The PDK used here is IHP SG13G2 with a modified .lib file: the timing, capacitance and power values were changed, while the .lef, .gds and wire RC files are unchanged. All results below are for the modified .lib, and differ from what the original PDK gives.

### config.mk
export PLATFORM = ihp-sg13g2
export DESIGN_NAME = i2c_byte_master
export DESIGN_NICKNAME = d
export VERILOG_FILES = /design/src/rtl/i2c_byte_master.sv
export SDC_FILE = /design/constraint.sdc
export NUM_CORES = 1
export LEC_CHECK = 0
export BUFFER_PORTS_ARGS = -buffer_cell sg13g2_buf_2
export CAP_MARGIN = 20
export CORE_MARGIN = 22
export CORE_UTILIZATION = 60
export CTS_BUF_LIST = sg13g2_buf_16
export CTS_CLUSTER_SIZE = 7
export DETAILED_ROUTE_END_ITERATION = 8
export GPL_TIMING_DRIVEN = 0
export LIB_FILES = /design/modified/sg13g2_stdcell_typ_1p20V_25C.lib
export PLACE_DENSITY = 0.82
export SYNTH_ARGS = -nofsm -noshare
export SYNTH_HDL_FRONTEND = slang
export SYNTH_SLANG_ARGS = --single-unit
### constraint.sdc
create_clock -name clk -period 1.9 [get_ports clk]
set_input_delay 0.19 -clock clk [delete_from_list [all_inputs] [get_ports clk]]
set_output_delay 0.19 -clock clk [all_outputs]
set_load 0.01 [all_outputs]
### src/rtl/i2c_byte_master.sv
// i2c_byte_master: byte-level I2C master driving open-drain SCL/SDA.
//
// One command per cmd_valid/cmd_ready handshake (START, WRITE, READ, STOP).
// Each command produces one rsp_valid pulse. Bit timing comes from a divider
// that splits every SCL bit into four quarter phases of CLK_DIV clocks each.
//
// Ports:
//   clk, rst              system clock, synchronous active-high reset
//   cmd_valid/cmd_ready   command handshake
//   cmd_op                00=START 01=WRITE 10=READ 11=STOP
//   cmd_data              byte for WRITE
//   cmd_ack_en            READ: 1 = master ACKs the byte, 0 = master NACKs
//   rsp_valid             one-cycle completion pulse
//   rsp_data              received byte (READ), 0 otherwise; held between responses
//   rsp_nack              WRITE: slave ACK bit (1 = NACK), 0 otherwise; held
//   rsp_err               command illegal in the current bus state
//   bus_held              master owns the bus (between START and STOP)
//   scl_i/sda_i           sampled bus lines
//   scl_o/sda_o           0 = pull line low, 1 = release
//
// Optional build macro:
//   I2C_CLK_STRETCH_EN    honour slave clock stretching: the divider freezes at the
//                         start of any phase where SCL is released until scl_i is high.
module i2c_byte_master #(
  parameter int unsigned CLK_DIV    = 4,
  parameter int unsigned DATA_WIDTH = 8
) (
  input  logic                  clk,
  input  logic                  rst,
  input  logic                  cmd_valid,
  output logic                  cmd_ready,
  input  logic [1:0]            cmd_op,
  input  logic [DATA_WIDTH-1:0] cmd_data,
  input  logic                  cmd_ack_en,
  output logic                  rsp_valid,
  output logic [DATA_WIDTH-1:0] rsp_data,
  output logic                  rsp_nack,
  output logic                  rsp_err,
  output logic                  bus_held,
  input  logic                  scl_i,
  output logic                  scl_o,
  input  logic                  sda_i,
  output logic                  sda_o
);

  localparam int unsigned DivW = (CLK_DIV > 1) ? $clog2(CLK_DIV) : 1;
  localparam int unsigned BitW = $clog2(DATA_WIDTH);
  localparam logic [DivW-1:0] DivMax = DivW'(CLK_DIV - 1);
  localparam logic [BitW-1:0] BitMax = BitW'(DATA_WIDTH - 1);

  typedef enum logic [1:0] {OpStart = 2'b00, OpWrite = 2'b01, OpRead = 2'b10, OpStop = 2'b11} op_e;

  typedef enum logic [2:0] {
    StIdle, StHeld, StStartQ, StWbit, StRbit, StAckQ, StStopQ, StResp
  } state_e;

  state_e                state_q, state_d;
  op_e                   op_q, op_d;
  logic [DivW-1:0]       div_q, div_d;
  logic [1:0]            phase_q, phase_d;
  logic [BitW-1:0]       bit_q, bit_d;
  logic [DATA_WIDTH-1:0] tx_q, tx_d, rx_q, rx_d;
  logic                  ack_en_q, ack_en_d;
  logic                  rep_q, rep_d;
  logic                  err_q, err_d;
  logic                  nack_q, nack_d;
  logic                  held_q, held_d;

  logic                  rsp_valid_q, rsp_err_q, rsp_nack_q;
  logic [DATA_WIDTH-1:0] rsp_data_q;

  logic busy, freeze, tick, sample, phase_end, accept, line_bit;

  assign busy      = (state_q == StStartQ) || (state_q == StWbit) || (state_q == StRbit) ||
                     (state_q == StAckQ) || (state_q == StStopQ);
  assign cmd_ready = (state_q == StIdle) || (state_q == StHeld);
  assign accept    = cmd_valid && cmd_ready;
  assign tick      = busy && !freeze && (div_q == DivMax);
  // SDA is sampled on the last clock of Q2, while SCL has been high for a full phase.
  assign sample    = tick && (phase_q == 2'd2);
  assign phase_end = tick && (phase_q == 2'd3);

`ifdef I2C_CLK_STRETCH_EN
  // Q1 is where SCL goes 0->1, except a START from idle where SCL was already released.
  logic scl_rise_phase;
  assign scl_rise_phase = busy && (phase_q == 2'd1) && !((state_q == StStartQ) && !rep_q);
  assign freeze         = scl_rise_phase && (div_q == '0) && !scl_i;
`else
  logic unused_scl;
  assign unused_scl = scl_i;
  assign freeze     = 1'b0;
`endif

  // Value driven on SDA during a data or acknowledge bit.
  always_comb begin
    line_bit = 1'b1;
    unique case (state_q)
      StWbit:  line_bit = tx_q[DATA_WIDTH-1];
      StAckQ:  line_bit = (op_q == OpRead) ? ~ack_en_q : 1'b1;
      default: line_bit = 1'b1;
    endcase
  end

  always_comb begin
    scl_o = 1'b1;
    sda_o = 1'b1;
    unique case (state_q)
      StHeld: begin
        scl_o = 1'b0;
        sda_o = 1'b0;
      end
      StResp: begin
        // Lines already settle to where the next state (HELD or IDLE) leaves them.
        scl_o = ~held_q;
        sda_o = ~held_q;
      end
      StStartQ: begin
        unique case (phase_q)
          2'd0:    scl_o = ~rep_q;
          2'd1:    scl_o = 1'b1;
          2'd2:    sda_o = 1'b0;
          default: begin
            scl_o = 1'b0;
            sda_o = 1'b0;
          end
        endcase
      end
      StStopQ: begin
        unique case (phase_q)
          2'd0: begin
            scl_o = 1'b0;
            sda_o = 1'b0;
          end
          2'd1:    sda_o = 1'b0;
          default: sda_o = 1'b1;
        endcase
      end
      StWbit, StRbit, StAckQ: begin
        scl_o = (phase_q == 2'd1) || (phase_q == 2'd2);
        sda_o = line_bit;
      end
      default: begin
        scl_o = 1'b1;
        sda_o = 1'b1;
      end
    endcase
  end

  always_comb begin
    state_d  = state_q;
    op_d     = op_q;
    div_d    = div_q;
    phase_d  = phase_q;
    bit_d    = bit_q;
    tx_d     = tx_q;
    rx_d     = rx_q;
    ack_en_d = ack_en_q;
    rep_d    = rep_q;
    err_d    = err_q;
    nack_d   = nack_q;
    held_d   = held_q;

    if (busy && !freeze) begin
      if (tick) begin
        div_d   = '0;
        phase_d = phase_q + 2'd1;
      end else begin
        div_d = div_q + 1'b1;
      end
    end

    if (sample) begin
      if (state_q == StRbit) rx_d = {rx_q[DATA_WIDTH-2:0], sda_i};
      if (state_q == StAckQ) nack_d = sda_i;
    end

    unique case (state_q)
      StIdle, StHeld: begin
        if (accept) begin
          op_d     = op_e'(cmd_op);
          tx_d     = cmd_data;
          ack_en_d = cmd_ack_en;
          div_d    = '0;
          phase_d  = '0;
          bit_d    = '0;
          rep_d    = (state_q == StHeld);
          err_d    = 1'b0;
          nack_d   = 1'b0;
          if ((state_q == StIdle) && (op_e'(cmd_op) != OpStart)) begin
            // No bus activity; answer with an error next cycle.
            err_d   = 1'b1;
            state_d = StResp;
          end else begin
            unique case (op_e'(cmd_op))
              OpStart: state_d = StStartQ;
              OpWrite: state_d = StWbit;
              OpRead:  state_d = StRbit;
              default: state_d = StStopQ;
            endcase
          end
        end
      end
      StStartQ: begin
        if (phase_end) begin
          state_d = StResp;
          held_d  = 1'b1;
        end
      end
      StWbit: begin
        if (phase_end) begin
          tx_d = tx_q << 1;
          if (bit_q == BitMax) state_d = StAckQ;
          else                 bit_d   = bit_q + 1'b1;
        end
      end
      StRbit: begin
        if (phase_end) begin
          if (bit_q == BitMax) state_d = StAckQ;
          else                 bit_d   = bit_q + 1'b1;
        end
      end
      StAckQ: begin
        if (phase_end) state_d = StResp;
      end
      StStopQ: begin
        if (phase_end) begin
          state_d = StResp;
          held_d  = 1'b0;
        end
      end
      StResp:  state_d = held_q ? StHeld : StIdle;
      default: state_d = StIdle;
    endcase
  end

  always_ff @(posedge clk) begin
    if (rst) begin
      state_q     <= StIdle;
      op_q        <= OpStart;
      div_q       <= '0;
      phase_q     <= '0;
      bit_q       <= '0;
      tx_q        <= '0;
      rx_q        <= '0;
      ack_en_q    <= 1'b0;
      rep_q       <= 1'b0;
      err_q       <= 1'b0;
      nack_q      <= 1'b0;
      held_q      <= 1'b0;
      rsp_valid_q <= 1'b0;
      rsp_err_q   <= 1'b0;
      rsp_nack_q  <= 1'b0;
      rsp_data_q  <= '0;
    end else begin
      state_q     <= state_d;
      op_q        <= op_d;
      div_q       <= div_d;
      phase_q     <= phase_d;
      bit_q       <= bit_d;
      tx_q        <= tx_d;
      rx_q        <= rx_d;
      ack_en_q    <= ack_en_d;
      rep_q       <= rep_d;
      err_q       <= err_d;
      nack_q      <= nack_d;
      held_q      <= held_d;
      // Response is registered out of RESP so it coincides with cmd_ready returning.
      rsp_valid_q <= (state_q == StResp);
      rsp_err_q   <= (state_q == StResp) && err_q;
      if (state_q == StResp) begin
        rsp_data_q <= ((op_q == OpRead) && !err_q) ? rx_q : '0;
        rsp_nack_q <= (op_q == OpWrite) && !err_q && nack_q;
      end
    end
  end

  assign rsp_valid = rsp_valid_q;
  assign rsp_err   = rsp_err_q;
  assign rsp_nack  = rsp_nack_q;
  assign rsp_data  = rsp_data_q;
  assign bus_held  = held_q;

endmodule

### ihp-sg13g2_excerpts/config.mk
# Some lines of ihp-sg13g2/config.mk
# The design's config.mk overrides what is set with ?=.
export DONT_USE_CELLS += \
sg13g2_lgcp_1 \
sg13g2_sighold \
sg13g2_slgcp_1 \
sg13g2_dfrbp_2
export IO_PLACER_V ?= Metal2
export IO_PLACER_H ?= Metal3
export CORE_MARGIN ?= 17.5
export PLACE_DENSITY ?= 0.65
export MIN_ROUTING_LAYER    ?= Metal2
export MAX_ROUTING_LAYER    ?= Metal5
### ihp-sg13g2_excerpts/tech.lef
# Some lines of ihp-sg13g2/lef/sg13g2_tech.lef
LAYER Metal1
  TYPE ROUTING ;
  DIRECTION HORIZONTAL ;
  PITCH 0.42 ;
  WIDTH 0.16 ;
END Metal1
LAYER Metal2
  TYPE ROUTING ;
  DIRECTION VERTICAL ;
  PITCH 0.48 ;
  WIDTH 0.20 ;
END Metal2
LAYER Metal3
  TYPE ROUTING ;
  DIRECTION HORIZONTAL ;
  PITCH 0.42 ;
  WIDTH 0.20 ;
END Metal3
LAYER Metal4
  TYPE ROUTING ;
  DIRECTION VERTICAL ;
  PITCH 0.48 ;
  WIDTH 0.20 ;
END Metal4
LAYER Metal5
  TYPE ROUTING ;
  DIRECTION HORIZONTAL ;
  PITCH 0.42 ;
  WIDTH 0.20 ;
END Metal5
# Some lines of ihp-sg13g2/lef/sg13g2_stdcell.lef
SITE CoreSite
  CLASS CORE ;
  SIZE 0.48 BY 3.78 ;
END CoreSite
### ihp-sg13g2_excerpts/setRC.tcl
# Some lines of ihp-sg13g2/setRC.tcl
# kohm/um and pF/um, for estimates until the routed wires are extracted.
set_layer_rc -layer Metal2 -resistance 2.53519E-03 -capacitance 1.69121E-04
set_layer_rc -layer Metal3 -resistance 1.54329E-03 -capacitance 1.82832E-04
set_layer_rc -layer Metal4 -resistance 6.31424E-04 -capacitance 1.66454E-04
set_layer_rc -layer Metal5 -resistance 6.84051E-04 -capacitance 8.57431E-05
set_wire_rc -signal -resistance 2.07259E-03 -capacitance 1.73072E-04
set_wire_rc -clock -resistance 2.48603E-03 -capacitance 1.44812E-04
### ihp-sg13g2_excerpts/modified/cells.lib
/* modified .lib: these are not the original PDK's values */
/* Excerpt of the modified library that the flow read. It holds, for a selection of cell families,
   the type with the most instances after synthesis of run 1. It also covers part of the worst setup
   path after synthesis of run 1. Some of that path's arcs have their delay table, with only the
   index points near the path's slews and loads. Of an arc's conditions, only those that set its
   delay on the path are kept. The other tables are samples, cut to their first index points. Other
   cells, attributes and tables are omitted. */
/* /design/modified/sg13g2_stdcell_typ_1p20V_25C.lib (modified) */
library (sg13g2_stdcell_typ_1p20V_25C) {
  delay_model : table_lookup;
  capacitive_load_unit (1,pf);
  leakage_power_unit : "1pW";
  time_unit : "1ns";
  voltage_unit : "1V";
  nom_voltage : 1.2;
  power_lut_template (POWER_7x7ds1) {
    variable_1 : input_transition_time;
    variable_2 : total_output_net_capacitance;
  }
  lu_table_template (TIMING_DELAY_7x7ds1) {
    variable_1 : input_net_transition;
    variable_2 : total_output_net_capacitance;
  }
  power_lut_template (passive_POWER_7x1ds1) {
    variable_1 : input_transition_time;
  }
  cell (sg13g2_a21oi_1) {
    area : 9.072;
    cell_leakage_power : 180.874;
    pin (Y) {
      direction : "output";
      function : "!((A1*A2)+B1)";
      max_capacitance : 0.3;
    }
    pin (A1) {
      direction : "input";
      capacitance : 0.00259197;
    }
    pin (A2) {
      direction : "input";
      capacitance : 0.00262256;
    }
    pin (B1) {
      direction : "input";
      capacitance : 0.00247533;
    }
  }
  cell (sg13g2_a221oi_1) {
    area : 14.5152;
    pin (Y) {
      direction : "output";
      function : "!((A1*A2)+(B1*B2)+C1)";
      max_capacitance : 0.3;
      timing () {
        related_pin : "B2";
        timing_sense : negative_unate;
        timing_type : combinational;
        when : "(A1 * !A2 * B1 * !C1)";
        cell_rise (TIMING_DELAY_7x7ds1) {
          index_1 ("0.0186, 0.0966, 0.174");
          index_2 ("0.001, 0.0234");
          values ( \
            "0.068695, 0.196416", \
            "0.0872109, 0.216058", \
            "0.100793, 0.233178" \
          );
        }
      }
    }
    pin (A1) {
      direction : "input";
      capacitance : 0.00255123;
    }
    pin (A2) {
      direction : "input";
      capacitance : 0.00258212;
    }
    pin (B1) {
      direction : "input";
      capacitance : 0.0025151;
    }
    pin (B2) {
      direction : "input";
      capacitance : 0.00259771;
    }
    pin (C1) {
      direction : "input";
      capacitance : 0.00245607;
    }
  }
  cell (sg13g2_and2_1) {
    area : 9.072;
    cell_leakage_power : 200.911;
    pin (X) {
      direction : "output";
      function : "(A*B)";
      max_capacitance : 0.3;
    }
    pin (A) {
      direction : "input";
      capacitance : 0.00241543;
    }
    pin (B) {
      direction : "input";
      capacitance : 0.00240931;
    }
  }
  cell (sg13g2_and2_2) {
    area : 10.8864;
    pin (X) {
      direction : "output";
      function : "(A*B)";
      max_capacitance : 0.6;
      timing () {
        related_pin : "A";
        timing_sense : positive_unate;
        timing_type : combinational;
        cell_rise (TIMING_DELAY_7x7ds1) {
          index_1 ("0.0186, 0.0966");
          index_2 ("0.001, 0.0468");
          values ( \
            "0.0656646, 0.127926", \
            "0.0947536, 0.157688" \
          );
        }
      }
    }
    pin (A) {
      direction : "input";
      capacitance : 0.00241171;
    }
    pin (B) {
      direction : "input";
      capacitance : 0.00242556;
    }
  }
  cell (sg13g2_buf_1) {
    area : 7.2576;
    pin (X) {
      direction : "output";
      function : "A";
      max_capacitance : 0.3;
      timing () {
        related_pin : "A";
        timing_sense : positive_unate;
        timing_type : combinational;
        cell_fall (TIMING_DELAY_7x7ds1) {
          index_1 ("0.0186, 0.0966");
          index_2 ("0.001, 0.0234, 0.039");
          values ( \
            "0.0584951, 0.119759, 0.158479", \
            "0.0948842, 0.157771, 0.196564" \
          );
        }
      }
    }
    pin (A) {
      direction : "input";
      capacitance : 0.00242183;
    }
  }
  cell (sg13g2_buf_2) {
    area : 9.072;
    cell_leakage_power : 321.335;
    pin (X) {
      direction : "output";
      function : "A";
      max_capacitance : 0.6;
    }
    pin (A) {
      direction : "input";
      capacitance : 0.00280261;
    }
  }
  cell (sg13g2_buf_8) {
    area : 23.5872;
    pin (X) {
      direction : "output";
      function : "A";
      max_capacitance : 2.4;
      timing () {
        related_pin : "A";
        timing_sense : positive_unate;
        timing_type : combinational;
        cell_rise (TIMING_DELAY_7x7ds1) {
          index_1 ("0.0186, 0.0966");
          index_2 ("0.001, 0.1872, 0.312");
          values ( \
            "0.0620161, 0.142869, 0.191562", \
            "0.103983, 0.186141, 0.234668" \
          );
        }
      }
    }
    pin (A) {
      direction : "input";
      capacitance : 0.00916538;
    }
  }
  cell (sg13g2_dfrbpq_1) {
    area : 48.9888;
    cell_leakage_power : 924.034;
    pin (Q) {
      direction : "output";
      function : "IQ";
      max_capacitance : 0.3;
      timing () {
        related_pin : "CLK";
        timing_sense : non_unate;
        timing_type : rising_edge;
        cell_rise (TIMING_DELAY_7x7ds1) {
          index_1 ("0.0186, 0.0966");
          index_2 ("0.001, 0.0234, 0.039");
          values ( \
            "0.117234, 0.166167, 0.198654", \
            "0.145412, 0.194776, 0.227351" \
          );
        }
      }
    }
    pin (CLK) {
      direction : "input";
      capacitance : 0.00191108;
      internal_power () {
        rise_power (passive_POWER_7x1ds1) {
          index_1 ("0.0186, 0.0966, 0.174");
          values ( \
            "0.0119305, 0.0115133, 0.0115419" \
          );
        }
      }
    }
    pin (D) {
      direction : "input";
      capacitance : 0.000979538;
    }
    pin (RESET_B) {
      direction : "input";
      capacitance : 0.0035098;
    }
    ff (IQ,IQN) {
      clear : "RESET_B'";
      clocked_on : "CLK";
      next_state : "D";
    }
  }
  cell (sg13g2_inv_1) {
    area : 5.4432;
    cell_leakage_power : 117.816;
    pin (Y) {
      direction : "output";
      function : "!(A)";
      max_capacitance : 0.3;
      timing () {
        related_pin : "A";
        timing_sense : negative_unate;
        timing_type : combinational;
        cell_fall (TIMING_DELAY_7x7ds1) {
          index_1 ("0.0186, 0.0966");
          index_2 ("0.001, 0.0234");
          values ( \
            "0.0151117, 0.0548326", \
            "0.03016, 0.089566" \
          );
        }
      }
    }
    pin (A) {
      direction : "input";
      capacitance : 0.00278143;
    }
  }
  cell (sg13g2_mux2_1) {
    area : 18.144;
    cell_leakage_power : 251.266;
    pin (X) {
      direction : "output";
      function : "(!S*A0)+(S*A1)";
      max_capacitance : 0.3;
      timing () {
        related_pin : "A0";
        timing_sense : positive_unate;
        timing_type : combinational;
        cell_rise (TIMING_DELAY_7x7ds1) {
          index_1 ("0.0186, 0.0966, 0.174");
          index_2 ("0.001, 0.0234");
          values ( \
            "0.0513233, 0.0972002", \
            "0.0743939, 0.120487", \
            "0.0900933, 0.136767" \
          );
        }
      }
      internal_power () {
        related_pin : "S";
        rise_power (POWER_7x7ds1) {
          index_1 ("0.0186, 0.0966, 0.174");
          index_2 ("0.001, 0.0234");
          values ( \
            "0.00835063, 0.00870078", \
            "0.0082666, 0.00859899", \
            "0.00823789, 0.00850515" \
          );
        }
      }
    }
    pin (A0) {
      direction : "input";
      capacitance : 0.00291958;
    }
    pin (A1) {
      direction : "input";
      capacitance : 0.00302884;
    }
    pin (S) {
      direction : "input";
      capacitance : 0.00530283;
    }
  }
  cell (sg13g2_nand2_1) {
    area : 7.2576;
    cell_leakage_power : 149.492;
    pin (Y) {
      direction : "output";
      function : "!(A*B)";
      max_capacitance : 0.3;
    }
    pin (A) {
      direction : "input";
      capacitance : 0.00297251;
    }
    pin (B) {
      direction : "input";
      capacitance : 0.00306746;
    }
  }
  cell (sg13g2_nand2_2) {
    area : 10.8864;
    pin (Y) {
      direction : "output";
      function : "!(A*B)";
      max_capacitance : 0.6;
      timing () {
        related_pin : "B";
        timing_sense : negative_unate;
        timing_type : combinational;
        cell_fall (TIMING_DELAY_7x7ds1) {
          index_1 ("0.0186, 0.0966");
          index_2 ("0.001, 0.0468, 0.078");
          values ( \
            "0.0231425, 0.0918976, 0.137777", \
            "0.0395753, 0.117406, 0.163779" \
          );
        }
      }
    }
    pin (A) {
      direction : "input";
      capacitance : 0.00575937;
    }
    pin (B) {
      direction : "input";
      capacitance : 0.00588452;
    }
  }
  cell (sg13g2_nor2_1) {
    area : 7.2576;
    cell_leakage_power : 119.41;
    pin (Y) {
      direction : "output";
      function : "!(A+B)";
      max_capacitance : 0.3;
      timing () {
        related_pin : "A";
        timing_sense : negative_unate;
        timing_type : combinational;
        cell_rise (TIMING_DELAY_7x7ds1) {
          index_1 ("0.0186, 0.0966");
          index_2 ("0.001, 0.0234, 0.039");
          values ( \
            "0.0474011, 0.195396, 0.296846", \
            "0.07414, 0.230565, 0.332357" \
          );
        }
      }
      internal_power () {
        related_pin : "B";
        rise_power (POWER_7x7ds1) {
          index_1 ("0.0186, 0.0966, 0.174");
          index_2 ("0.001, 0.0234, 0.039");
          values ( \
            "0.00208262, 0.00247215, 0.00247449", \
            "0.00200484, 0.002236, 0.00226911", \
            "0.00214851, 0.00221537, 0.00223312" \
          );
        }
      }
    }
    pin (A) {
      direction : "input";
      capacitance : 0.0031319;
    }
    pin (B) {
      direction : "input";
      capacitance : 0.00300663;
    }
  }
  cell (sg13g2_o21ai_1) {
    area : 9.072;
    cell_leakage_power : 129.173;
    pin (Y) {
      direction : "output";
      function : "!((A1+A2)*B1)";
      max_capacitance : 0.3;
      timing () {
        related_pin : "A1";
        timing_sense : negative_unate;
        timing_type : combinational;
        cell_rise (TIMING_DELAY_7x7ds1) {
          index_1 ("0.0186, 0.0966");
          index_2 ("0.001, 0.0234, 0.039");
          values ( \
            "0.0461206, 0.154303, 0.228379", \
            "0.0657903, 0.176662, 0.250934" \
          );
        }
      }
    }
    pin (A1) {
      direction : "input";
      capacitance : 0.00273096;
    }
    pin (A2) {
      direction : "input";
      capacitance : 0.00270589;
    }
    pin (B1) {
      direction : "input";
      capacitance : 0.0025998;
    }
  }
  cell (sg13g2_or4_1) {
    area : 14.5152;
    cell_leakage_power : 141.484;
    pin (X) {
      direction : "output";
      function : "(A+B+C+D)";
      max_capacitance : 0.3;
      timing () {
        related_pin : "A";
        timing_sense : positive_unate;
        timing_type : combinational;
        cell_rise (TIMING_DELAY_7x7ds1) {
          index_1 ("0.0186, 0.0966, 0.174");
          index_2 ("0.001, 0.0234");
          values ( \
            "0.0493115, 0.100149", \
            "0.0807599, 0.131486", \
            "0.102491, 0.154119" \
          );
        }
      }
    }
    pin (A) {
      direction : "input";
      capacitance : 0.00212204;
    }
    pin (B) {
      direction : "input";
      capacitance : 0.00204766;
    }
    pin (C) {
      direction : "input";
      capacitance : 0.0020208;
    }
    pin (D) {
      direction : "input";
      capacitance : 0.00195348;
    }
  }
  cell (sg13g2_tiehi) {
    area : 7.2576;
    cell_leakage_power : 64.4534;
    pin (L_HI) {
      direction : "output";
      function : "1";
    }
  }
  cell (sg13g2_xor2_1) {
    area : 14.5152;
    cell_leakage_power : 328.974;
    pin (X) {
      direction : "output";
      function : "(A^B)";
      max_capacitance : 0.3;
      timing () {
        related_pin : "A";
        timing_sense : non_unate;
        timing_type : combinational;
        cell_rise (TIMING_DELAY_7x7ds1) {
          index_1 ("0.0186, 0.0966, 0.174");
          index_2 ("0.001, 0.0234, 0.039");
          values ( \
            "0.0505045, 0.163974, 0.241688", \
            "0.0751121, 0.19244, 0.270407", \
            "0.090171, 0.216402, 0.295022" \
          );
        }
      }
    }
    pin (A) {
      direction : "input";
      capacitance : 0.00402169;
    }
    pin (B) {
      direction : "input";
      capacitance : 0.00359493;
    }
  }
}
(results with the modified .lib)
-- Use of the excerpt's cells after synthesis of run 1
- instances and area (library cell ; number ; area of all instances (um^2)):
    dfrbpq_1 ; 44 ; 2155.5
    nor2_1 ; 39 ; 283.0
    nand2_1 ; 18 ; 130.6
    mux2_1 ; 17 ; 308.4
    and2_1 ; 17 ; 154.2
    a21oi_1 ; 15 ; 136.1
    inv_1 ; 11 ; 59.9
    o21ai_1 ; 9 ; 81.6
    buf_2 ; 5 ; 45.4
    buf_1 ; 4 ; 29.0
    a221oi_1 ; 3 ; 43.5
    xor2_1 ; 3 ; 43.5
    buf_8 ; 1 ; 23.6
    or4_1 ; 1 ; 14.5
    and2_2 ; 1 ; 10.9
    nand2_2 ; 1 ; 10.9
    tiehi ; 1 ; 7.3
    types not in the excerpt (17) ; 50 ; 562.0
    all cells ; 240 ; 4100.1

-- Cell delays on the worst setup path before layout of run 1
OpenSTA, ideal clock, no wires.
- path kind: register to output
- launch clock arrival: 0.0000 ns
- arcs (library cell ; arc ; transitions ; slew at the input (ns) ; fanout ; load capacitance (pF) ; cell delay (ns) ; arrival at the output (ns)):
    dfrbpq_1 ; CLK -> Q ; rise -> rise ; 0.0000 ; 5 ; 0.0184 ; 0.1485 ; 0.1485
    buf_8 ; A -> X ; rise -> rise ; 0.0630 ; 10 ; 0.0287 ; 0.0981 ; 0.2466
    and2_2 ; A -> X ; rise -> rise ; 0.0330 ; 3 ; 0.0152 ; 0.0904 ; 0.3369
    nand2_2 ; B -> Y ; rise -> fall ; 0.0396 ; 4 ; 0.0138 ; 0.0474 ; 0.3843
    buf_1 ; A -> X ; fall -> fall ; 0.0433 ; 10 ; 0.0261 ; 0.1384 ; 0.5228
    a221oi_1 ; B2 -> Y ; fall -> rise ; 0.0976 ; 1 ; 0.0028 ; 0.0979 ; 0.6207
    inv_1 ; A -> Y ; rise -> fall ; 0.0695 ; 1 ; 0.0100 ; 0.0460 ; 0.6667
- data arrival time: 0.6667 ns
- data required time: 1.7100 ns
- setup slack: 1.0433 ns

(results with the modified .lib)
==> impl_metrics.py, run 1 <==
metrics = {
    "outcome": {
        "outcome": "complete, no violations",
    },
    "clock_tree": {
        "cts_tree": "built",
        "clk_pin_slew_worst_paths_ps": 20,
        "numClockSinks": 44,
        "postCtsSetupRepairBufs": 0,
        "cts_hold_buffers": 0,
        "post_cts_resized": 0,
        "cts_root_buf": "buf_16",
        "clockBufferDepth": 2,
        "numCtsBuffers": 9,
        "clk_latency_ps": 180,
        "cts.htree.levels": 3,
    },
    "timing": {
        "fmax_mhz": 635.3,
        "fin_crit_ps": 1574,
        "drv_fanout": 0,
        "setup_slack_ps": 326.0,
        "tightest_slew_ps": 482.8,
        "finalCritPeriodShare_pct": 82.84,
        "skew_ps": 5.034,
        "hold_ws_ps": 146.6,
        "drv_slew": 0,
        "slew_headroom_pct": 80.74,
        "finalSetupViolations": 0,
        "final.setup.tns_ps": 0,
        "hold_viol": 0,
        "rsz0062_at_grt": "false",
    },
    "place": {
        "gp_congestion": 0.5040,
        "port_buffers": 29,
        "place_inst": 321,
        "hpwl_um": 5901,
        "preCtsSetupSlack_ps": 525.8,
    },
    "logic_synthesis": {
        "synth_area_um2": 4101,
        "synth.yosys.seq_area_share_pct": 52.57,
        "synth_top_flop_cell": "dfrbpq_1",
        "ys_ff_latch": 44,
        "synth.distinct_cells": 34,
        "syn-instance-count": 240,
        "synth_warnings": 1,
        "synth_top_cell_area_share_pct": 52.57,
        "avgSynthCellArea_um2": 17.09,
        "synth_area_leaders": "dfrbpq_1 (53%), mux2_1 (7.5%), nor2_1 (6.9%)",
        "synth_top_cell_by_area": "dfrbpq_1",
    },
    "setup_path": {
        "critPathSlowestCell": "buf_1",
        "rr_worst_depth": 7,
        "setup.worst_path.end_class": "output port",
        "cp.arrival_ps": 1380,
        "reg2reg_to": "rsp_data[1]$_SDFFE_PP0P_",
        "crit_type": "reg2out",
        "path_max_fanout": 8,
        "start_kind": "flip-flop",
        "r2r_setup_slack_ps": 580,
        "rr_startpoint": "state_q[2]$_SDFFE_PP0P_",
        "slowest_delay_ps": 190,
        "crit_chain": "buf_8, buf_1, and2_2, nand2_2, buf_1, buf_1, a221oi_1, inv_1, buf_2",
        "worstPathRequired_ps": 1710,
        "path_common_cell": "buf_1",
    },
    "final_layout": {
        "post-route-util_pct": 78.90,
        "drive_gt1_share_pct": 16.47,
        "fillers": 286,
        "fin_nets": 348,
        "fin_cells": 334,
        "area_growth_syn_to_layout_pct": 26.11,
        "diodes": 0,
    },
    "routing": {
        "routedWlPerCell_um": 23.35,
        "vias": 1908,
        "drt-total-wl_um": 7799,
        "drt_iter0_drc": 160,
        "dr.pass1.iters": 4,
        "vias_per_cell": 5.713,
        "ant_nets": 0,
        "drc": 0,
    },
    "global_routing": {
        "gr-total-overflow": 0,
        "antenna_found_initial": 0,
        "grt_usage_pct": 7.057,
        "grt_pass1_vias": 1938,
        "grt_first_pass_wirelength_um": 12480,
        "grt_start_max_net_pins": 9,
    },
    "floorplan": {
        "n_tap_cell": 0,
        "core_area_um2": 6554,
        "num_rows": 21,
        "fp.dieArea_um2": 16050,
        "floorplan.initialDensity_pct": 62.57,
        "die_w_um": 126.7,
        "num_io_pins": 31,
        "die_y_um": 126.7,
    },
    "min_path": {
        "hold_depth": 3,
        "hp-start": "cmd_ack_en",
        "hold_class": "in2reg",
        "min_to": "ack_en_q$_SDFFE_PP0P_",
    },
    "pwr": {
        "powerDensity_nw_per_um2": 588.1,
        "vdd_ir_drop_max_mv": 6.875,
        "p_leak_uw": 0.1674,
    },
    "run": {
        "maxCapViolCount": 0,
    },
}
state kept, by name, indices dropped and copies added (netlist names):
name and count:
rep_q 1, tx_q 8, rx_q 8, div_q 2, rsp_nack 1, phase_q 2
op_q 2, rsp_err 1, rsp_data 8, nack_q 1, ack_en_q 1, rsp_valid 1
err_q 1, bus_held 1, bit_q 3, state_q 3
layout by cell type (no fill, tap or decap), types with 9 or more instances in the layout:
master / synthesis / routed
a22oi_1: 11 / 11
tiehi: 1 / 44
nor2_1: 39 / 39
a21oi_1: 15 / 15
and2_1: 17 / 17
buf_2: 5 / 34
buf_16: 0 / 9
o21ai_1: 9 / 9
mux2_1: 17 / 17
nor3_1: 13 / 13
inv_1: 11 / 15
buf_1: 4 / 13
dfrbpq_1: 44 / 44
nand2_1: 18 / 18
final cells by class:
class                   count  area (um2)  area share (%)
plain buffers              11       112.5           2.175
flip-flops and latches     44        2156           41.68
clock inverters             4       21.77          0.4211
tie cells                  44       319.3           6.175
multi-input cells         172        1755           33.93
clock buffers               9       408.2           7.895
repair buffers             38       328.4           6.351
inverters                  12       70.76           1.368
worst max path at each step:
stage	from	to	slack [ps]
finish	state_q[2]$_SDFFE_PP0P_	scl_o	330
global route	state_q[2]$_SDFFE_PP0P_	scl_o	220
CTS	state_q[2]$_SDFFE_PP0P_	scl_o	320
detailed placement	state_q[2]$_SDFFE_PP0P_	scl_o	530
global placement	state_q[2]$_SDFFE_PP0P_	scl_o	810
floorplan	state_q[2]$_SDFFE_PP0P_	scl_o	1040
layer usage:
layer	global-route usage [%]	routed length (um)
Metal4	0	233
Metal3	10.89	3403
Metal2	18.28	4120
Metal5	0	41
where the power goes:
group	internal [uW]	total, uW	switching [uW]
Combinational	245	581	336
Sequential	1510	1560	50.1
Clock	630	902	271
through the flow:
stage	total power [uW]	cell area [um2]
finish	3041	5171
global route	3154	5171
CTS	3046	5171
floorplan	1968	4413
global placement	2109	4676
detailed placement	2140	4741
synth_stat cells, types with 3 or more instances:
master and instances:
nand3_1 3, dfrbpq_1 44, and2_1 17, o21ai_1 9
a21oi_1 15, nor3_1 13, buf_2 5, nand4_1 3
a22oi_1 11, nor2_1 39, a221oi_1 3, inv_1 11
nand2_1 18, buf_1 4, nor2b_1 4, nor4_2 3
mux2_1 17, xor2_1 3
logic make-up after synthesis:
kind of cell    synth area share, %
flops                         52.57
buf+inv                       4.469
compound gates                9.637
xor+xnor                      1.416
mux                           7.523
other cells                  0.1770
simple gates                  24.21
worst max-delay path: cells and delay by family, from the launching register on:
| kind | cells | cell delay (ps) |
|---|---|---|
| flops | 1 | 170 |
| compound gates | 1 | 120 |
| buf+inv | 6 | 710 |
| simple gates | 2 | 210 |
No activity file was read; power rests on OpenSTA's default activity.
==> run 2, diff against run 1 <==
- CORE_UTILIZATION: 60 -> 52
- PLACE_DENSITY: 0.82 -> 0.75
- clock period: 1.9 -> 1.4 ns (I/O delays scaled with it)
(results with the modified .lib)
==> run 2 against run 1 <==
Net effect: first-iteration DRC count is 5.0% higher; largest power group unchanged; register-to-register slack worse by 350 ps; setup slack worse by 280 ps; clock power is 33% higher; via count down 2.3%; critical path type unchanged; count of clock-buffer cells in the layout unchanged; sequential share of layout area down 0.22 points; non-clock buffer count unchanged; highest routed layer is now Metal4; largest cell class unchanged.
==> impl_metrics.py, run 2 (same netlist as run 1, synthesis figures left out) <==
metrics = {
    "global_routing": {
        "grt_pass1_vias": 1929,
        "grt_use_metal3_pct": 9.899,
        "grt_use_metal4_pct": 0,
        "grt_first_pass_wirelength_um": 12100,
        "busiest_layer": "Metal2",
        "gr-total-overflow": 0,
        "use_metal2_pct": 15.65,
        "grt_usage_pct": 6.218,
        "grt_start_max_net_pins": 9,
        "antenna_found_initial": 0,
    },
    "setup_path": {
        "crit_type": "reg2out",
        "start_kind": "flip-flop",
        "crit_chain": "buf_8, buf_4, and2_2, nand2_2, buf_1, buf_4, a221oi_1, inv_1, buf_2",
        "crit_family": "buffers and inverters",
        "path_max_fanout": 8,
        "setup.worst_path.end_class": "output port",
        "worst-path-buf-inv": 6,
        "slowest_delay_ps": 170,
        "critPathSlowestCell": "dfrbpq_1",
        "worstPathRequired_ps": 1260,
        "path_common_cell": "buf_4",
        "cp.arrival_ps": 1210,
    },
    "min_path": {
        "hold_class": "in2reg",
    },
    "routing": {
        "ant_nets": 0,
        "routedWlPerCell_um": 22.63,
        "drc": 0,
        "dr.pass1.iters": 4,
        "vias_per_cell": 5.584,
        "wl_metal4_um": 215,
        "vias": 1865,
        "wirelength_metal2_um": 4116,
        "drt_iter0_drc": 168,
        "drt-total-wl_um": 7558,
        "wl_metal3_um": 3226,
    },
    "clock_tree": {
        "clk_latency_ps": 180,
        "numCtsBuffers": 9,
        "clk_pin_slew_worst_paths_ps": 20,
        "cts_hold_buffers": 0,
        "numClockSinks": 44,
        "cts.htree.levels": 3,
        "postCtsSetupRepairBufs": 0,
        "cts_root_buf": "buf_16",
        "cts_tree": "built",
        "post_cts_resized": 4,
        "clockBufferDepth": 2,
    },
    "timing": {
        "skew_ps": 3.380,
        "slew_headroom_pct": 82.83,
        "drv_slew": 0,
        "fin_crit_ps": 1354,
        "hold_viol": 0,
        "rsz0062_at_grt": "true",
        "tightest_slew_ps": 430.4,
        "fmax_mhz": 738.7,
        "finalSetupViolations": 0,
        "finalCritPeriodShare_pct": 96.69,
        "drv_fanout": 0,
        "hold_ws_ps": 95.64,
    },
    "pwr": {
        "p_leak_uw": 0.2439,
        "powerDensity_nw_per_um2": 793.0,
        "vdd_ir_drop_max_mv": 6.350,
    },
    "final_layout": {
        "drive_gt1_share_pct": 17.66,
        "multiInputGateArea_um2": 1765,
        "fin_nets": 348,
        "area_growth_syn_to_layout_pct": 26.77,
        "ff_latch_area_um2": 2156,
        "fin_area_um2": 5198,
        "fillers": 375,
        "diodes": 0,
        "mostFrequentLayoutCells": "dfrbpq_1 (44), tiehi (44), nor2_1 (39)",
    },
    "place": {
        "port_buffers": 29,
        "postPlaceCellArea_um2": 4741,
        "gp_congestion": 0.4925,
        "hpwl_um": 5747,
    },
    "floorplan": {
        "num_rows": 23,
        "die_w_um": 132.8,
        "floorplan.initialDensity_pct": 53.40,
        "fp.dieArea_um2": 17640,
        "num_io_pins": 31,
        "core_area_um2": 7679,
        "n_tap_cell": 0,
        "die_y_um": 132.8,
    },
    "run": {
        "maxCapViolCount": 0,
    },
    "outcome": {
        "outcome": "complete, no violations",
    },
}
[run 2: cell count changes in the layout (fill, tap and decap cells not counted)]
cell,change
buf_1,-3
buf_4,+2
buf_2,+1
nor4_1,-1
nor4_2,+1
[run 2: routing by layer]
metal   share of wire, %  vias to the layer above
Metal5                 0                        -
Metal3                43                       52
Metal1                 -                     1003
Metal2                54                      810
Metal4               2.8                        0
[run 2: layout make-up]
type,count,area share (%)
Buffer,11,2.164
Clock buffer,9,7.853
Clock inverter,4,0.4188
Inverter,12,1.361
Multi-Input combinational cell,172,33.96
Sequential cell,44,41.47
Tie cell,44,6.143
Timing Repair Buffer,38,6.632
[run 2: worst register-to-register path: stages, from the launching register on]
cell      delay (ps)
dfrbpq_1         170
buf_8            100
buf_4            110
and2_2           110
nand2_2           60
nor4_2           350
a22oi_1           80
nor2_1            80
[run 2: final timing paths]
kind,cells after the start,start,slack [ps],to
setup / recovery,9,state_q[2]$_SDFFE_PP0P_,50,scl_o
hold / removal,3,cmd_ack_en,100,ack_en_q$_SDFFE_PP0P_
hold reg to reg,2,rep_q$_SDFFE_PP0P_,210,rep_q$_SDFFE_PP0P_
setup reg to reg,7,state_q[2]$_SDFFE_PP0P_,230,rsp_data[7]$_SDFFE_PP0P_
[run 2: where the power goes]
| group | total (uW) | internal, uW | switching (uW) |
|---|---|---|---|
| Sequential | 2120 | 2050 | 71.1 |
| Clock | 1200 | 855 | 349 |
| Combinational | 800 | 345 | 455 |
| Total | 4120 | 3250 | 875 |
[run 2: stage by stage]
stage	power (uW)	TNS [ps]	setup WS [ps]	utilization (%)	std cells
floorplan	2671	0	543.7	-	283
global placement	2864	0	366.4	60.89	312
detailed placement	2897	0	79.79	61.74	321
CTS	4134	0	15.38	67.49	334
global route	4290	-41.11	-41.11	67.70	334
finish	4122	0	46.28	67.70	334
==> run 3, diff against run 2 <==
- RECOVER_POWER: default -> 100
(results with the modified .lib)
==> run 3 against run 2 <==
Net effect: total power fell by 0.40%; sequential share of layout area grew 0.23 points; final cell count unchanged; clock skew is essentially flat; register-to-register slack about the same; clock power hardly changed; largest power group unchanged; worst hold slack better by 0.64 ps; maximum frequency up 0.58%; utilization decreased by 0.38 points; count of clock-buffer cells in the layout stayed put; combinational power shrank 2%; highest routed layer unchanged; global-route usage did not move.
==> impl_metrics.py, run 3 (same netlist as run 1, synthesis figures left out) <==
metrics = {
    "timing": {
        "finalSetupViolations": 0,
        "hold_viol": 0,
        "drv_slew": 0,
        "rsz0062_at_grt": "true",
        "fmax_mhz": 743.0,
        "skew_ps": 3.243,
        "tightest_slew_ps": 422.5,
        "fin_crit_ps": 1346,
        "slew_headroom_pct": 83.15,
        "final.setup.tns_ps": 0,
        "drv_fanout": 0,
        "finalCritPeriodShare_pct": 96.14,
    },
    "clock_tree": {
        "clockBufferDepth": 2,
        "cts.htree.levels": 3,
        "numCtsBuffers": 9,
        "clk_pin_slew_worst_paths_ps": 20,
        "cts_hold_buffers": 0,
        "post_cts_resized": 4,
        "numClockSinks": 44,
        "cts_root_buf": "buf_16",
        "cts_tree": "built",
        "clk_latency_ps": 180,
        "postCtsSetupRepairBufs": 0,
    },
    "floorplan": {
        "core_area_um2": 7679,
        "floorplan.initialDensity_pct": 53.40,
        "die_y_um": 132.8,
        "num_io_pins": 31,
        "die_w_um": 132.8,
        "n_tap_cell": 0,
        "num_rows": 23,
        "fp.dieArea_um2": 17640,
    },
    "pwr": {
        "p_int_uw": 3241,
        "power_uw": 4106,
        "powerDensity_nw_per_um2": 794.3,
        "swShare_pct": 21.07,
        "p_leak_uw": 0.2424,
        "clock_power_share_pct": 29.3,
        "vdd_ir_drop_max_mv": 6.086,
        "p_switching_uw": 864.9,
        "combPwrFrac_pct": 19.1,
        "seqPwrFrac_pct": 51.6,
    },
    "final_layout": {
        "multiInputGateArea_um2": 1765,
        "fin_nets": 348,
        "diodes": 0,
        "fin_cells": 334,
        "mostFrequentLayoutCells": "dfrbpq_1 (44), tiehi (44), nor2_1 (39)",
        "fin_area_um2": 5169,
        "fillers": 383,
        "area_growth_syn_to_layout_pct": 26.06,
        "ff_latch_area_um2": 2156,
        "drive_gt1_share_pct": 13.47,
    },
    "min_path": {
        "hold_class": "in2reg",
    },
    "routing": {
        "drc": 0,
        "dr.pass1.iters": 4,
        "drt-total-wl_um": 7524,
        "wirelength_metal2_um": 4064,
        "ant_nets": 0,
        "vias_per_cell": 5.542,
        "wl_metal3_um": 3211,
        "vias": 1851,
        "wl_metal4_um": 249,
        "routedWlPerCell_um": 22.53,
        "drt_iter0_drc": 145,
    },
    "place": {
        "hpwl_um": 5747,
        "postPlaceCellArea_um2": 4741,
        "port_buffers": 29,
        "gp_congestion": 0.4925,
        "place_inst": 321,
    },
    "global_routing": {
        "grt_pass1_vias": 1929,
        "grt_first_pass_wirelength_um": 12100,
        "gr-total-overflow": 0,
        "grt_usage_pct": 6.218,
        "grt_start_max_net_pins": 9,
        "antenna_found_initial": 0,
    },
    "outcome": {
        "outcome": "complete, no violations",
    },
    "setup_path": {
        "cp.arrival_ps": 1210,
        "path_max_fanout": 8,
        "setup.worst_path.end_class": "output port",
        "start_kind": "flip-flop",
        "worstPathRequired_ps": 1260,
        "crit_type": "reg2out",
    },
    "run": {
        "maxCapViolCount": 0,
    },
}
==> run 3: layer usage <==
| metal | part of all wire (%) | global-route usage [%] | vias to the layer above |
|---|---|---|---|
| Metal1 | - | - | 1002 |
| Metal2 | 54 | 15.65 | 799 |
| Metal3 | 43 | 9.899 | 50 |
| Metal4 | 3.3 | 0 | 0 |
| Metal5 | 0 | 0 | - |
==> run 3: power groups by stage <==
stage / clock [uW] / sequential (uW) / combinational, uW
global placement: 0 / 2120 / 740
global route: 1280 / 2130 / 871
finish: 1200 / 2120 / 785
CTS: 1230 / 2120 / 784
detailed placement: 0 / 2130 / 767
floorplan: 0 / 2110 / 563
==> run 3: worst paths after layout <==
kind | start | to | slack (ps) | depth (start not counted)
setup / recovery | state_q[2]$_SDFFE_PP0P_ | scl_o | 50 | 9
hold reg to reg | rep_q$_SDFFE_PP0P_ | rep_q$_SDFFE_PP0P_ | 210 | 2
setup reg to reg | state_q[2]$_SDFFE_PP0P_ | rsp_data[7]$_SDFFE_PP0P_ | 240 | 7
hold / removal | cmd_ack_en | ack_en_q$_SDFFE_PP0P_ | 100 | 3
==> run 3: stage by stage <==
stage | hold WS, ps | worst slack, ps | util, %
after floorplan | 191.7 | 543.7 | -
after global placement | 200.3 | 366.4 | 60.89
after detailed placement | 205.9 | 79.79 | 61.74
after CTS | 88.71 | 15.38 | 67.49
after global routing | 76.81 | -41.11 | 67.32
final | 96.29 | 54.08 | 67.32
==> run 3: worst max-delay path: stages (launching register included) <==
cell	delay, ps
dfrbpq_1	170
buf_8	100
buf_4	110
and2_2	110
nand2_2	60
buf_1	120
buf_4	130
a221oi_1	90
inv_1	30
buf_2	90
==> run 3: final cells by class <==
cell class              instances  share of cell area [%]
clock buffers                   9                   7.898
flip-flops and latches         44                   41.70
tie cells                      44                   6.178
clock inverters                 4                  0.4212
plain buffers                  11                   2.141
repair buffers                 38                   6.248
multi-input cells             172                   34.15
inverters                      12                   1.264
